==> src/rtl/outerprodrc_stream_if.sv <==
// Beat/result handshake bundle for outerprodrc_stream; the slave modport faces the accumulator.
interface outerprodrc_stream_if #(
  parameter int ROWNUM   = 4,
  parameter int COLNUM   = 4,
  parameter int ACCWIDTH = 12
);
  logic                              iValid;
  logic                              oReady;
  logic [ROWNUM-1:0]                 iData0;
  logic [COLNUM-1:0]                 iData1;
  logic                              oValid;
  logic                              iReady;
  logic [ROWNUM*COLNUM*ACCWIDTH-1:0] oData;
  logic                              oSat;

  modport slave (
    input  iValid, iData0, iData1, iReady,
    output oReady, oValid, oData, oSat
  );

  modport master (
    output iValid, iData0, iData1, iReady,
    input  oReady, oValid, oData, oSat
  );
endinterface

==> src/rtl/outerprodrc_stream.sv <==
// Unary-bitstream outer-product accumulator: HIDDEN*CYCLE beats of AND products per result.
// Optional saturation via macro OUTERPRODRC_STREAM_SAT_EN (undefined: accumulators wrap).
//
// state | meaning
// IDLE  | waiting for the first beat of a run
// ACC   | accumulating beats until TOTAL have been accepted
// HOLD  | result presented on oValid, waiting for iReady
module outerprodrc_stream #(
  parameter int ROWNUM   = 4,
  parameter int COLNUM   = 4,
  parameter int HIDDEN   = 8,
  parameter int CYCLE    = 256,
  parameter int ACCWIDTH = 12
) (
  input  logic                 iClk,
  input  logic                 iRst,
  input  logic                 iEn,
  input  logic                 iClr,
  outerprodrc_stream_if.slave  s
);
  localparam int TOTAL = HIDDEN * CYCLE;
  localparam int CW    = $clog2(TOTAL + 1);
  localparam int NEL   = ROWNUM * COLNUM;

  localparam logic [1:0] IDLE = 2'd0;
  localparam logic [1:0] ACC  = 2'd1;
  localparam logic [1:0] HOLD = 2'd2;

  logic [1:0]              r_state;
  logic [CW-1:0]           r_cnt;
  logic [NEL*ACCWIDTH-1:0] r_acc;
  logic                    r_sat;

  logic                    w_ready;
  logic                    w_beat;
  logic [NEL*ACCWIDTH-1:0] w_acc_nxt;
  logic                    w_sat_nxt;

  assign w_ready  = iEn && (r_state != HOLD);
  assign w_beat   = s.iValid && w_ready;
  assign s.oReady = w_ready;
  assign s.oValid = (r_state == HOLD);
  assign s.oData  = r_acc;
  assign s.oSat   = r_sat;

  always_comb begin
    w_acc_nxt = r_acc;
    w_sat_nxt = (r_state == IDLE) ? 1'b0 : r_sat;
    for (int i = 0; i < ROWNUM; i++) begin
      for (int j = 0; j < COLNUM; j++) begin
        logic                p;
        logic [ACCWIDTH-1:0] cur;
        p   = s.iData0[i] & s.iData1[j];
        cur = r_acc[(i*COLNUM+j)*ACCWIDTH +: ACCWIDTH];
        if (r_state == IDLE) begin
          w_acc_nxt[(i*COLNUM+j)*ACCWIDTH +: ACCWIDTH] = ACCWIDTH'(p);
        end else begin
`ifdef OUTERPRODRC_STREAM_SAT_EN
          if (p && (&cur)) begin
            w_sat_nxt = 1'b1;
          end else begin
            w_acc_nxt[(i*COLNUM+j)*ACCWIDTH +: ACCWIDTH] = cur + ACCWIDTH'(p);
          end
`else
          w_acc_nxt[(i*COLNUM+j)*ACCWIDTH +: ACCWIDTH] = cur + ACCWIDTH'(p);
`endif
        end
      end
    end
  end

  always_ff @(posedge iClk or posedge iRst) begin
    if (iRst) begin
      r_state <= IDLE;
      r_cnt   <= '0;
      r_acc   <= '0;
      r_sat   <= 1'b0;
    end else if (iClr) begin
      r_state <= IDLE;
      r_cnt   <= '0;
      r_acc   <= '0;
      r_sat   <= 1'b0;
    end else begin
      case (r_state)
        IDLE: begin
          if (w_beat) begin
            r_acc   <= w_acc_nxt;
            r_sat   <= w_sat_nxt;
            r_cnt   <= CW'(1);
            r_state <= (TOTAL == 1) ? HOLD : ACC;
          end
        end
        ACC: begin
          if (w_beat) begin
            r_acc <= w_acc_nxt;
            r_sat <= w_sat_nxt;
            r_cnt <= r_cnt + CW'(1);
            if (r_cnt == CW'(TOTAL - 1)) begin
              r_state <= HOLD;
            end
          end
        end
        HOLD: begin
          // result and counter frozen; no beat can be accepted here
          if (s.iReady) begin
            r_state <= IDLE;
          end
        end
        default: r_state <= IDLE;
      endcase
    end
  end
endmodule

==> src/flat_wrapper.sv <==
// flat-port wrapper written by rule: the top's interface ports become plain ports
module outerprodrc_stream_flat 
#(
  parameter int ROWNUM   = 4,
  parameter int COLNUM   = 4,
  parameter int HIDDEN   = 8,
  parameter int CYCLE    = 256,
  parameter int ACCWIDTH = 12
)
  (iClk, iRst, iEn, iClr, s_iValid, s_iData0, s_iData1, s_iReady, s_oReady, s_oValid, s_oData, s_oSat);
  outerprodrc_stream_if #(.ROWNUM(ROWNUM), .COLNUM(COLNUM), .ACCWIDTH(ACCWIDTH)) s_i ();
  input  logic iClk;
  input  logic iRst;
  input  logic iEn;
  input  logic iClr;
  input wire logic [$bits(s_i.iValid)-1:0] s_iValid;
  input wire logic [$bits(s_i.iData0)-1:0] s_iData0;
  input wire logic [$bits(s_i.iData1)-1:0] s_iData1;
  input wire logic [$bits(s_i.iReady)-1:0] s_iReady;
  output wire logic [$bits(s_i.oReady)-1:0] s_oReady;
  output wire logic [$bits(s_i.oValid)-1:0] s_oValid;
  output wire logic [$bits(s_i.oData)-1:0] s_oData;
  output wire logic [$bits(s_i.oSat)-1:0] s_oSat;
  assign s_i.iValid = s_iValid;
  assign s_i.iData0 = s_iData0;
  assign s_i.iData1 = s_iData1;
  assign s_i.iReady = s_iReady;
  assign s_oReady = s_i.oReady;
  assign s_oValid = s_i.oValid;
  assign s_oData = s_i.oData;
  assign s_oSat = s_i.oSat;
  outerprodrc_stream #(.ROWNUM(ROWNUM), .COLNUM(COLNUM), .HIDDEN(HIDDEN), .CYCLE(CYCLE), .ACCWIDTH(ACCWIDTH)) u_core (.iClk(iClk), .iRst(iRst), .iEn(iEn), .iClr(iClr), .s(s_i));
endmodule
==> config.mk <==
export PLATFORM = asap7
export DESIGN_NAME = outerprodrc_stream_flat
export DESIGN_NICKNAME = d
export VERILOG_FILES = /design/src/rtl/outerprodrc_stream_if.sv /design/src/rtl/outerprodrc_stream.sv /design/src/flat_wrapper.sv
export SDC_FILE = /design/constraint.sdc
export NUM_CORES = 1
export LEC_CHECK = 0
export BUFFER_PORTS_ARGS = -buffer_cell BUFx2_ASAP7_75t_R
export CAP_MARGIN = 30
export CORE_MARGIN = 1.2
export CORE_UTILIZATION = 40
export CORNER = WC
export DETAILED_ROUTE_END_ITERATION = 8
export GPL_ROUTABILITY_DRIVEN = 0
export PLACE_DENSITY = 0.59
export SKIP_CTS_REPAIR_TIMING = 1
export SYNTH_ARGS = -nofsm -noshare
export SYNTH_HDL_FRONTEND = slang
export SYNTH_SLANG_ARGS = --single-unit
export TNS_END_PERCENT = 50
==> constraint.sdc <==
# times in ps, capacitances in fF
create_clock -name iClk -period 1275 [get_ports iClk]
set_input_delay 191.25 -clock iClk [delete_from_list [all_inputs] [get_ports iClk]]
set_output_delay 191.25 -clock iClk [all_outputs]
set_load 3 [all_outputs]
Word-level counts from Yosys, hierarchy flattened. Index checks and enable logic that the tools add are counted.

Add/subtract/negate cells: 17. Multipliers: 0. Divide/modulo/power cells: 0. Order comparisons: 0. Eq/ne operators: 8. Shift operators: 0. Mux-type cells: 33. Bitwise operators: 16. Reductions and logical operators: 12.

Operators by type and width (count): $mux W192 (3); $mux W12 (19); $add A12 B1 Y12 (16); $pmux W12 S2 (1); $and A1 B1 Y1 (16); $add A12 B1 Y12 const B (1); $eq A12 B11 Y1 const B (1); $mux W2 (5); $ne A3 B2 Y1 const B (3); $pmux W2 S3 (1); $reduce_and A3 Y1 (2); $reduce_bool A2 Y1 (3); $mux W1 (4); $reduce_and A4 Y1 (1); $ne A3 B3 Y1 const B (1); $reduce_bool A3 Y1 (1); $eq A2 B1 Y1 const B (1); $eq A2 B2 Y1 const B (1); $logic_and A1 B1 Y1 (2); $logic_not A2 Y1 (1); $ne A2 B2 Y1 const B (1); $reduce_and A2 Y1 (1); $reduce_or A2 Y1 (1).

Register bits after elaboration: 207. Latch bits: 0. Bits in writable memories: 0. Bits in read-only memories: 0. Input port bits: 14. Logic and storage cells: 90. Memories kept: 0.

Logic depth before layout (Yosys ltp). Gate-level depths: netlist of run 1.

Depth in word-level cells: 6. Gate-level depth with buffers: 7.

Least setup slack after synthesis of run 1. OpenSTA, ideal clock, no wires.

Kind: input to register. Start: input iEn. End: register u_core.r_acc[40], in the netlist u_core.s.oData[40]. Setup time: 34.5 ps. Arrival: 485.2 ps. Data required time: 1240.5 ps. Setup slack: 755.3 ps. Cell stages on the path: 7. Path buffers: 3. Cells stage by stage: NAND2x1 > OR4x1 > BUFx2 > BUFx2 > BUFx2 > OAI21x1 > OA21x2.

Word-level cells in the longest chain between the ends: 4.

RTL lines: start, declared (RTL line flat_wrapper.sv:14) `input logic iEn;`; $logic_and A1 B1 Y1 (RTL line outerprodrc_stream.sv:39) `assign w_ready = iEn && (r_state != HOLD);`; $logic_and A1 B1 Y1 (RTL line outerprodrc_stream.sv:40) `assign w_beat = s.iValid && w_ready;`; $reduce_bool A2 Y1 (no line); $reduce_and A2 Y1 (no line); end signal, assigned (RTL line outerprodrc_stream.sv:87) `r_acc <= w_acc_nxt;`; end signal, assigned (RTL line outerprodrc_stream.sv:95) `r_acc <= w_acc_nxt;`; end, declared (RTL line outerprodrc_stream.sv:31) `logic [NEL*ACCWIDTH-1:0] r_acc;`.

No other way between the ends. A chain may end at the register's enable or synchronous reset.

Worst setup path after layout of run 1.
Start: register u_core.r_state[1]. End: register u_core.r_acc[155], in the netlist u_core.s.oData[155].

Word-level cells in the longest chain between the ends: 5. Elaborated cells on any way between the ends: 13.

RTL lines: start, declared (RTL line outerprodrc_stream.sv:29) `logic [1:0] r_state;`; start signal, assigned (RTL line outerprodrc_stream.sv:90) `r_state <= (TOTAL == 1) ? HOLD : ACC;`; $logic_not A2 Y1 or $ne A2 B2 Y1 (tied branches) (RTL line outerprodrc_stream.sv:55, outerprodrc_stream.sv:84, outerprodrc_stream.sv:39); $mux W12 or $logic_and A1 B1 Y1 (tied branches) (RTL line outerprodrc_stream.sv:55, outerprodrc_stream.sv:39); $mux W192 or $logic_and A1 B1 Y1 (tied branches) (RTL line outerprodrc_stream.sv:86, outerprodrc_stream.sv:94, outerprodrc_stream.sv:40); $mux W192 or $reduce_bool A2 Y1 (tied branches); $mux W192 or $reduce_and A2 Y1 (tied branches).

Parallel ways exist; a longest one is shown, timed or not. The select of a mux whose other input is x is not followed.

==> results of run 1 <==
[worst max-delay path: stages (launching register included)]
cell,delay (ps)
DFFASRHQNx1,148
BUFx2,81
INVx1,52
OA31x2,157
BUFx5,150
AND4x1,77
OR2x2,29
[registers in the layout, indices dropped and copies added (netlist names)]
name,cells
u_core.r_cnt,12
u_core.s.oData,192
u_core.r_state,2
[worst paths after layout]
| check | startpoint | to | depth (start not counted) |
|---|---|---|---|
| worst max-delay path | u_core.r_state[1] | u_core.s.oData[155] | 6 |
| worst min-delay path | u_core.s.oData[189] | u_core.s.oData[189] | 1 |
| worst max register to register | u_core.r_state[1] | u_core.s.oData[155] | 6 |
| worst min register to register | u_core.s.oData[189] | u_core.s.oData[189] | 1 |
| max in group asynchronous | iRst | u_core.s.oData[129] | 3 |
| min in group asynchronous | iRst | u_core.s.oData[80] | 2 |
[layer usage]
metal  vias to the layer above  track usage (%)  wire length (um)
M6                           0                0                 0
M5                           0             2.15               150
M4                         158             2.48               407
M3                         767             18.2              2030
M7                           -                0                 0
M2                        7665             22.4              1730
M1                        4948                -                 -
[cells in the mapped netlist, types with 2 or more instances]
| library cell | number |
|---|---|
| AND2x2 | 66 |
| AND3x1 | 74 |
| AND4x1 | 30 |
| AND5x1 | 34 |
| AO21x1 | 115 |
| AO31x2 | 4 |
| AO32x1 | 28 |
| AOI211x1 | 10 |
| AOI21x1 | 30 |
| BUFx2 | 107 |
| BUFx3 | 2 |
| BUFx6f | 2 |
| DFFASRHQNx1 | 206 |
| INVx1 | 210 |
| NAND2x1 | 45 |
| NAND3x1 | 17 |
| NOR2x1 | 43 |
| NOR3x1 | 20 |
| OA211x2 | 23 |
| OA21x2 | 43 |
| OA31x2 | 2 |
| OAI21x1 | 41 |
| OR2x2 | 10 |
| OR3x1 | 56 |
| OR4x1 | 35 |
| OR4x2 | 2 |
| OR5x1 | 18 |
| XNOR2x2 | 32 |
[power by group through the flow]
| stage | logic [W] | clock network (W) | registers (W) |
|---|---|---|---|
| after CTS | 0.0000382 | 0.000129 | 0.0000922 |
| after global routing | 0.0000405 | 0.000134 | 0.0000924 |
| after global placement | 0.0000380 | 0 | 0.0000942 |
| after floorplan | 0.0000338 | 0 | 0.0000925 |
| final | 0.0000381 | 0.000127 | 0.0000922 |
| after detailed placement | 0.0000381 | 0 | 0.0000942 |
[metrics by stage]
step	setup slack (ps)	power [W]
final	490	0.000257
after detailed placement	497	0.000132
after CTS	485	0.000259
after floorplan	88.2	0.000126
after global placement	505	0.000132
after global routing	449	0.000267
[cells in the final DEF, fill, tap and decap left out, types with 3 or more instances in the layout]
| cell | netlist | routed |
|---|---|---|
| AND2x2 | 66 | 66 |
| AND3x1 | 74 | 74 |
| AND4x1 | 30 | 30 |
| AND5x1 | 34 | 34 |
| AO21x1 | 115 | 115 |
| AO31x2 | 4 | 4 |
| AO32x1 | 28 | 28 |
| AOI211x1 | 10 | 10 |
| AOI21x1 | 30 | 30 |
| BUFx2 | 107 | 219 |
| BUFx3 | 2 | 5 |
| BUFx4 | 0 | 3 |
| BUFx8 | 0 | 30 |
| DFFASRHQNx1 | 206 | 206 |
| INVx1 | 210 | 209 |
| NAND2x1 | 45 | 45 |
| NAND3x1 | 17 | 17 |
| NOR2x1 | 43 | 43 |
| NOR3x1 | 20 | 20 |
| OA211x2 | 23 | 23 |
| OA21x2 | 43 | 43 |
| OAI21x1 | 41 | 41 |
| OR2x2 | 10 | 10 |
| OR3x1 | 56 | 56 |
| OR4x1 | 35 | 35 |
| OR5x1 | 18 | 18 |
| TIEHIx1 | 1 | 206 |
| XNOR2x2 | 32 | 32 |
[layout make-up]
cell class / count / area (um^2)
timing repair buffer: 220 / 16.2
inverter: 210 / 9.23
tie: 207 / 9.05
tap: 154 / 4.49
clock buffer: 41 / 6.40
sequential: 206 / 78.1
multi-input combinational: 781 / 82.1
fill: 2386 / 231
[kinds of logic (layout without fill, tap and decap cells)]
group           count (synthesis)  after routing
simple gates                  452            452
buf+inv                       321            471
compound gates                297            297
flops                         206            206
xor+xnor                       32             32
other cells                     2            207
==> reports/metrics.yaml, run 1 <==
status: "finished, final reports clean"
end_kind: "flip-flop"
cts.sinks: 206
critPathKind: "flip-flop to flip-flop"
drive_gt1_share_pct: 26.8
hold_viol: 0
p_switching_w: 0.0000827
grt_max_degree: 85
period_share_pct: 61.6
fmax_mhz: 1270
rsz0062_at_grt: "no"
via_per_inst: 7.44
stdcell_count: 1819
clk_pin_slew_ps: 23
holdWs_ps: 83.8
wl_um: 4320
overflow: 0
synthFlopType: "DFFASRHQNx1"
worstHoldPathType: "flip-flop to flip-flop"
slew_headroom_pct: 18.2
p_int_w: 0.000172
clock_skew_ps: 13.0
synth_warnings: 1
seqPwrFrac_pct: 35.8
row_count: 77
htree_levels: 1
vias: 13538
synth_compound_gate_area_share_pct: 18.0
slew_viol_final: 0
fin_nets: 1666
grt_util_all_layers_pct: 9.21
diodes: 0
io_pins: 209
area_delta_synth_final_pct: 15.7
leakage_nw: 2240
tightest_slew_ps: 262
tritoncts: "built"
switching_share_pct: 32.2
synth-seq-cells: 206
syn_avg_cell_area_um2: 0.136
design_area_um2: 206
die_area_um2: 551
place_inst: 1778
numCtsBuffers: 26
clk_path_buf_depth: 3
drc: 0
drtIter0Drc: 378
pwr_density_cell_nw_per_um2: 1250
dr.pass1.iters: 4
core_area_um2: 437
ant_nets: 0
grt_pass1_wl_um: 6690
worst_ep_required_time_ps: 1381
r2r_setup_slack_ps: 490
yosys.area.top_type_share_pct: 43.9
clk_latency_ps: 146
ir_worst_vdd_mv: 0.636
portBuffers: 207
synth_area_um2: 178
die_w_um: 23.5
async_flop_share_pct: 100
dpl_cell_area_um2: 199
power_frac_clock_pct: 49.4
crit_arrival_ps: 891
synth_comb_area_leader: "simple AND/OR/NAND/NOR gates"
synth_cells: 1310
utilization_pct: 47.1
yosys.area.top_type: "DFFASRHQNx1"
crit_fanout: 84
finalSetupTns_ps: 0
fp.dieH_um: 23.5
post_synth_fa_ha_maj_area_fraction_pct: 0
synth_xor_area_share_pct: 2.89
netlist_top_cells_area: "DFFASRHQNx1 (44%), AO21x1 (5.7%), INVx1 (5.2%), BUFx2 (4.4%), AND3x1 (3.6%)"
clockRootBuffer: "BUFx4"
start_util_pct: 40.7
synth-simple-area-share_pct: 25.3
p_comb_share_pct: 14.8
setup_violations: 0
min_period_ps: 785
netlist-cell-type-count: 33
wire_per_inst_um: 2.37
crit_path_start_kind: "flip-flop"
synth.yosys.seq_area_share_pct: 43.9
drv_cap: 0
grt_pass1_vias: 12207
hpwl_um: 3080
No activity file was read; power rests on OpenSTA's default activity.
==> inputs of run 2 (changes only) <==
- clock period: 1275 -> 730 ps (I/O delays scaled with it)
==> run 2 against run 1 <==
Critical endpoint is now s_oReady. Highest routed layer unchanged. Design area increased by 0.79%. Flip-flop and latch count unchanged. Clock skew decreased by 1.8 ps. Critical path type is now flip-flop to output port. Utilization increased by 0.37 points. Register-to-register slack got worse by 300 ps. Count of clock-buffer cells in the layout increased by 3.
==> reports/metrics.yaml, run 2 (synthesis results as in run 1) <==
leakage_nw: 2260  # was 2240 nW
area_delta_synth_final_pct: 16.6  # was 15.7%
drive_gt1_share_pct: 27.4  # was 26.8%
rsz0062_at_grt: "no"  # unchanged
drv_cap: 0  # unchanged
drt-m2-wl_um: 1740  # was 1730 um
p_comb_share_pct: 14.2  # was 14.8%
clk_latency_ps: 148  # was 146 ps
drtIter0Drc: 272  # was 378
m4_length_um: 373  # was 407 um
setup_violations: 0  # unchanged
status: "finished, final reports clean"  # unchanged
end_kind: "output port"  # was flip-flop
diodes: 0  # unchanged
cpPeakStageDelay_ps: 101  # was 157 ps
cp_top_family: "buffers and inverters"  # unchanged
final_cell_mix: "BUFx2 (228), INVx1 (209), DFFASRHQNx1 (206), TIEHIx1 (206), AO21x1 (115)"  # was BUFx2 (219), INVx1 (209), DFFASRHQNx1 (206), TIEHIx1 (206), AO21x1 (115)
grt_max_degree: 81  # was 85
switching_share_pct: 31.8  # was 32.2%
grt_pass1_wl_um: 6720  # was 6690 um
fin_nets: 1678  # was 1666
via_per_inst: 7.45  # was 7.44
crit_buf_inv: 2  # was 3
p_switching_w: 0.000148  # was 0.0000827 W
slew_viol_final: 0  # unchanged
tritoncts: "built"  # unchanged
p_total_w: 0.000464  # was 0.000257 W
clk_path_buf_depth: 3  # unchanged
fp.dieH_um: 23.5  # unchanged
wire_per_inst_um: 2.39  # was 2.37 um
cts.sinks: 206  # unchanged
overflow: 0  # unchanged
holdWs_ps: 13.9  # was 83.8 ps
crit_fanout: 21  # was 84
start_util_pct: 40.7  # unchanged
hpwl_um: 3080  # about the same
worst_ep_required_time_ps: 621  # was 1381 ps
io_pins: 209  # unchanged
pwr_density_cell_nw_per_um2: 2240  # was 1250 nW/um^2
dr.pass1.iters: 4  # unchanged
wl_m3_um: 2110  # was 2030 um
vias: 13647  # was 13538
drc: 0  # unchanged
grt_pass1_vias: 12201  # was 12207
worstHoldPathType: "input port to flip-flop"  # was flip-flop to flip-flop
wl_um: 4380  # was 4320 um
crit_chain: "BUFx2 > OA21x2 > BUFx2"  # was BUFx2 > INVx1 > OA31x2 > BUFx5 > AND4x1 > OR2x2
layout_commonest_cell: "BUFx2"  # unchanged
slew_headroom_pct: 25.2  # was 18.2%
hold_viol: 0  # unchanged
numCtsBuffers: 28  # was 26
crit_path_start_kind: "flip-flop"  # unchanged
fill_cells: 2378  # was 2386
row_count: 77  # unchanged
finalSetupTns_ps: 0  # unchanged
fmax_mhz: 1810
seqPwrFrac_pct: 34.7  # was 35.8%
power_frac_clock_pct: 51.1  # was 49.4%
crit_path_top_delay_cell: "DFFASRHQNx1"  # was OA31x2
ant_nets: 0  # unchanged
p_int_w: 0.000314  # was 0.000172 W
ir_worst_vdd_mv: 0.946  # was 0.636 mV
path_common_cell: "BUFx2"
critPathKind: "flip-flop to output port"  # was flip-flop to flip-flop
r2r_setup_slack_ps: 189  # was 490 ps
clk_pin_slew_ps: 23  # about the same
min_period_ps: 553
clockRootBuffer: "BUFx4"  # unchanged
htree_levels: 1  # unchanged
die_area_um2: 551  # unchanged
largest_reg_flops: 192  # unchanged
crit_arrival_ps: 444  # was 891 ps
period_share_pct: 75.8
core_area_um2: 437  # unchanged
portBuffers: 207  # unchanged
clock_skew_ps: 11.1  # was 13.0 ps
tightest_slew_ps: 239  # was 262 ps
grt_util_all_layers_pct: 9.25  # was 9.21%
die_w_um: 23.5  # unchanged
==> run 2: area by class of cell <==
cell class / count / area, um^2 / share of cell area [%]
Clock buffer: 44 / 6.97 / 3.36
Clock inverter: 1 / 0.102 / 0.0493
Inverter: 210 / 9.26 / 4.47
Multi-Input combinational cell: 781 / 82.1 / 39.6
Sequential cell: 206 / 78.1 / 37.7
Tap cell: 154 / 4.49 / 2.17
Tie cell: 207 / 9.05 / 4.37
Timing Repair Buffer: 230 / 17.1 / 8.27
==> run 2: worst reg2reg max path, stage by stage, from the launching register on <==
cell and delay [ps]:
DFFASRHQNx1 101, BUFx2 94, AND3x1 143, BUFx3 91, AO21x1 41, AO32x1 37
==> run 2: power groups by stage <==
stage,Clock [W],Combinational (W),Sequential [W]
floorplan,0,0.0000579,0.000161
global placement,0,0.0000656,0.000164
detailed placement,0,0.0000661,0.000164
CTS,0.000241,0.0000662,0.000161
global route,0.000252,0.0000703,0.000161
finish,0.000237,0.0000661,0.000161
==> run 2: through the flow <==
stage / worst slack, ps / std cells / util (%) / cell area (um^2)
after CTS: 170 / 1830 / 47.4 / 207
final: 177 / 1833 / 47.4 / 207
after global routing: 150 / 1833 / 47.4 / 207
after global placement: 166 / 1785 / 45.8 / 200
after detailed placement: 157 / 1785 / 45.8 / 200
after floorplan: 137 / 1515 / - / 187
==> run 2: worst paths after layout <==
kind,from,end,cells after the start
min in group asynchronous,iRst,u_core.s.oData[81],4
worst min-delay path,iClr,u_core.r_state[1],3
max in group asynchronous,iRst,u_core.s.oData[29],5
worst max-delay path,u_core.r_state[1],s_oReady,3
worst min register to register,u_core.s.oData[189],u_core.s.oData[189],1
worst max register to register,u_core.r_state[1],u_core.s.oData[168],5
==> run 2: layer usage <==
layer / up-vias / GRT usage, % / share of wire [%]
M3: 769 / 18.6 / 48
M6: 0 / 0 / 0
M7: - / 0 / 0
M1: 4974 / - / -
M2: 7743 / 22.2 / 40
M5: 0 / 2.15 / 3.5
M4: 161 / 2.36 / 8.5
==> inputs of run 3 (changes only) <==
- PLACE_DENSITY: 0.59 -> 0.61
- clock period: 730 -> 480 ps (I/O delays scaled with it)
==> run 3 against run 2 <==
Utilization up 1.3 points. Combinational power rose by 71%. Via count grew 2.4%. Clock power rose by 66%. Largest power group unchanged. Non-clock buffer count up 52. Critical path depth rose by 4. Worst hold slack worse by 6.6 ps. Global-route usage rose by 0.22 points.
==> reports/metrics.yaml, run 3 (synthesis results as in run 1) <==
status: "finished, final reports clean"  # unchanged
fin_nets: 1731  # was 1678
cts.sinks: 206  # unchanged
period_share_pct: 97.5
critPathKind: "flip-flop to flip-flop"  # was flip-flop to output port
die_area_um2: 551  # unchanged
crit_fanout: 16  # was 21
fp.dieH_um: 23.5  # unchanged
start_util_pct: 40.7  # unchanged
io_pins: 209  # unchanged
worstHoldPathType: "input port to async pin"  # was input port to flip-flop
largest_reg_flops: 192  # unchanged
rsz0062_at_grt: "yes"  # was no
worst_ep_required_time_ps: 594  # was 621 ps
htree_levels: 1  # unchanged
vias: 13969  # was 13647
area_delta_synth_final_pct: 19.9  # was 16.6%
dr.pass1.iters: 4  # unchanged
tightest_slew_ps: 195  # was 239 ps
layout_commonest_cell: "BUFx2"  # unchanged
slew_viol_final: 0  # unchanged
numCtsBuffers: 29  # was 28
grt_util_all_layers_pct: 9.47  # was 9.25%
utilization_pct: 48.8  # was 47.4%
wl_um: 4460  # was 4380 um
clk_path_buf_depth: 3  # unchanged
drc: 0  # unchanged
die_w_um: 23.5  # unchanged
clockRootBuffer: "BUFx4"  # unchanged
ant_nets: 0  # unchanged
end_kind: "flip-flop"  # was output port
hold_viol: 0  # unchanged
fmax_mhz: 2140
min_period_ps: 468
place_inst: 1831  # was 1785
grt_max_degree: 73  # was 81
leakage_nw: 2380  # was 2260 nW
drv_cap: 0  # unchanged
via_per_inst: 7.39  # was 7.45
clk_pin_slew_ps: 23  # about the same
ir_worst_vdd_mv: 1.85  # was 0.946 mV
finalSetupTns_ps: 0  # unchanged
stdcell_count: 1890  # was 1833
grt_pass1_vias: 12812  # was 12201
wire_per_inst_um: 2.36  # was 2.39 um
row_count: 77  # unchanged
overflow: 0  # unchanged
crit_arrival_ps: 583  # was 444 ps
hpwl_um: 3260  # was 3080 um
clock_skew_ps: 11.6  # was 11.1 ps
tritoncts: "built"  # unchanged
drtIter0Drc: 284  # was 272
clk_latency_ps: 148  # about the same
core_area_um2: 437  # unchanged
portBuffers: 207  # unchanged
drive_gt1_share_pct: 30.0  # was 27.4%
setup_violations: 0  # unchanged
final_cell_mix: "BUFx2 (262), INVx1 (207), DFFASRHQNx1 (206), TIEHIx1 (206), AO21x1 (115)"  # was BUFx2 (228), INVx1 (209), DFFASRHQNx1 (206), TIEHIx1 (206), AO21x1 (115)
pwr_density_cell_nw_per_um2: 3510  # was 2240 nW/um^2
grt_pass1_wl_um: 6900  # was 6720 um
fill_cells: 2326  # was 2378
p_total_w: 0.000748  # was 0.000464 W
diodes: 0  # unchanged
slew_headroom_pct: 39.2  # was 25.2%
crit_path_start_kind: "flip-flop"  # unchanged
## run 3: worst paths after layout
kind                                           from             endpoint  slack [ps]  cells past startpoint
worst max-delay path              u_core.r_state[1]   u_core.s.oData[58]          12                      7
worst max register to register    u_core.r_state[1]   u_core.s.oData[58]          12                      7
worst min register to register  u_core.s.oData[189]  u_core.s.oData[189]          83                      1
max in group asynchronous                      iRst   u_core.s.oData[41]         289                      5
min in group iClk                       s_iData0[0]   u_core.s.oData[36]          12                      3
worst min-delay path                           iRst   u_core.s.oData[82]           7                      4
## run 3: final cells by class
type | instances | area, um^2 | area share, %
inverters | 210 | 9.32 | 4.37
tie cells | 207 | 9.05 | 4.25
clock buffers | 50 | 7.92 | 3.72
repair buffers | 282 | 22.0 | 10.3
well taps | 154 | 4.49 | 2.11
multi-input cells | 781 | 82.2 | 38.6
flip-flops and latches | 206 | 78.1 | 36.7
## run 3: worst max-delay path: stages, from the launching register on
cell	delay [ps]
DFFASRHQNx1	90
BUFx3	38
AO31x2	46
BUFx6f	45
BUFx6f	44
AND5x1	85
AND3x1	48
OA21x2	31
## run 3: metrics by stage
step | setup WS (ps) | area [um^2] | hold slack (ps)
after floorplan | 24.6 | 187 | 80.1
after global placement | 27.3 | 204 | 82.8
after detailed placement | 22.6 | 204 | 83.8
after CTS | -16.1 | 212 | -48.0
after global routing | -1.82 | 213 | 0.147
final | 11.9 | 213 | 7.33
## run 3: power by group
group / total (W) / internal [W] / switching [W]
clock: 0.000394 / 0.000244 / 0.000150
combinational: 0.000113 / 0.0000374 / 0.0000736
sequential: 0.000242 / 0.000232 / 0.00000875
total: 0.000748 / 0.000514 / 0.000232
## run 3: layer usage
layer / vias up / global-route usage, % / wire [um] / part of all wire, %
M7: - / 0 / 0 / 0
M6: 0 / 0 / 0 / 0
M5: 0 / 2.28 / 156 / 3.5
M4: 163 / 2.82 / 442 / 9.9
M3: 863 / 18.7 / 2120 / 48
M2: 7860 / 22.7 / 1740 / 39
M1: 5083 / - / - / -
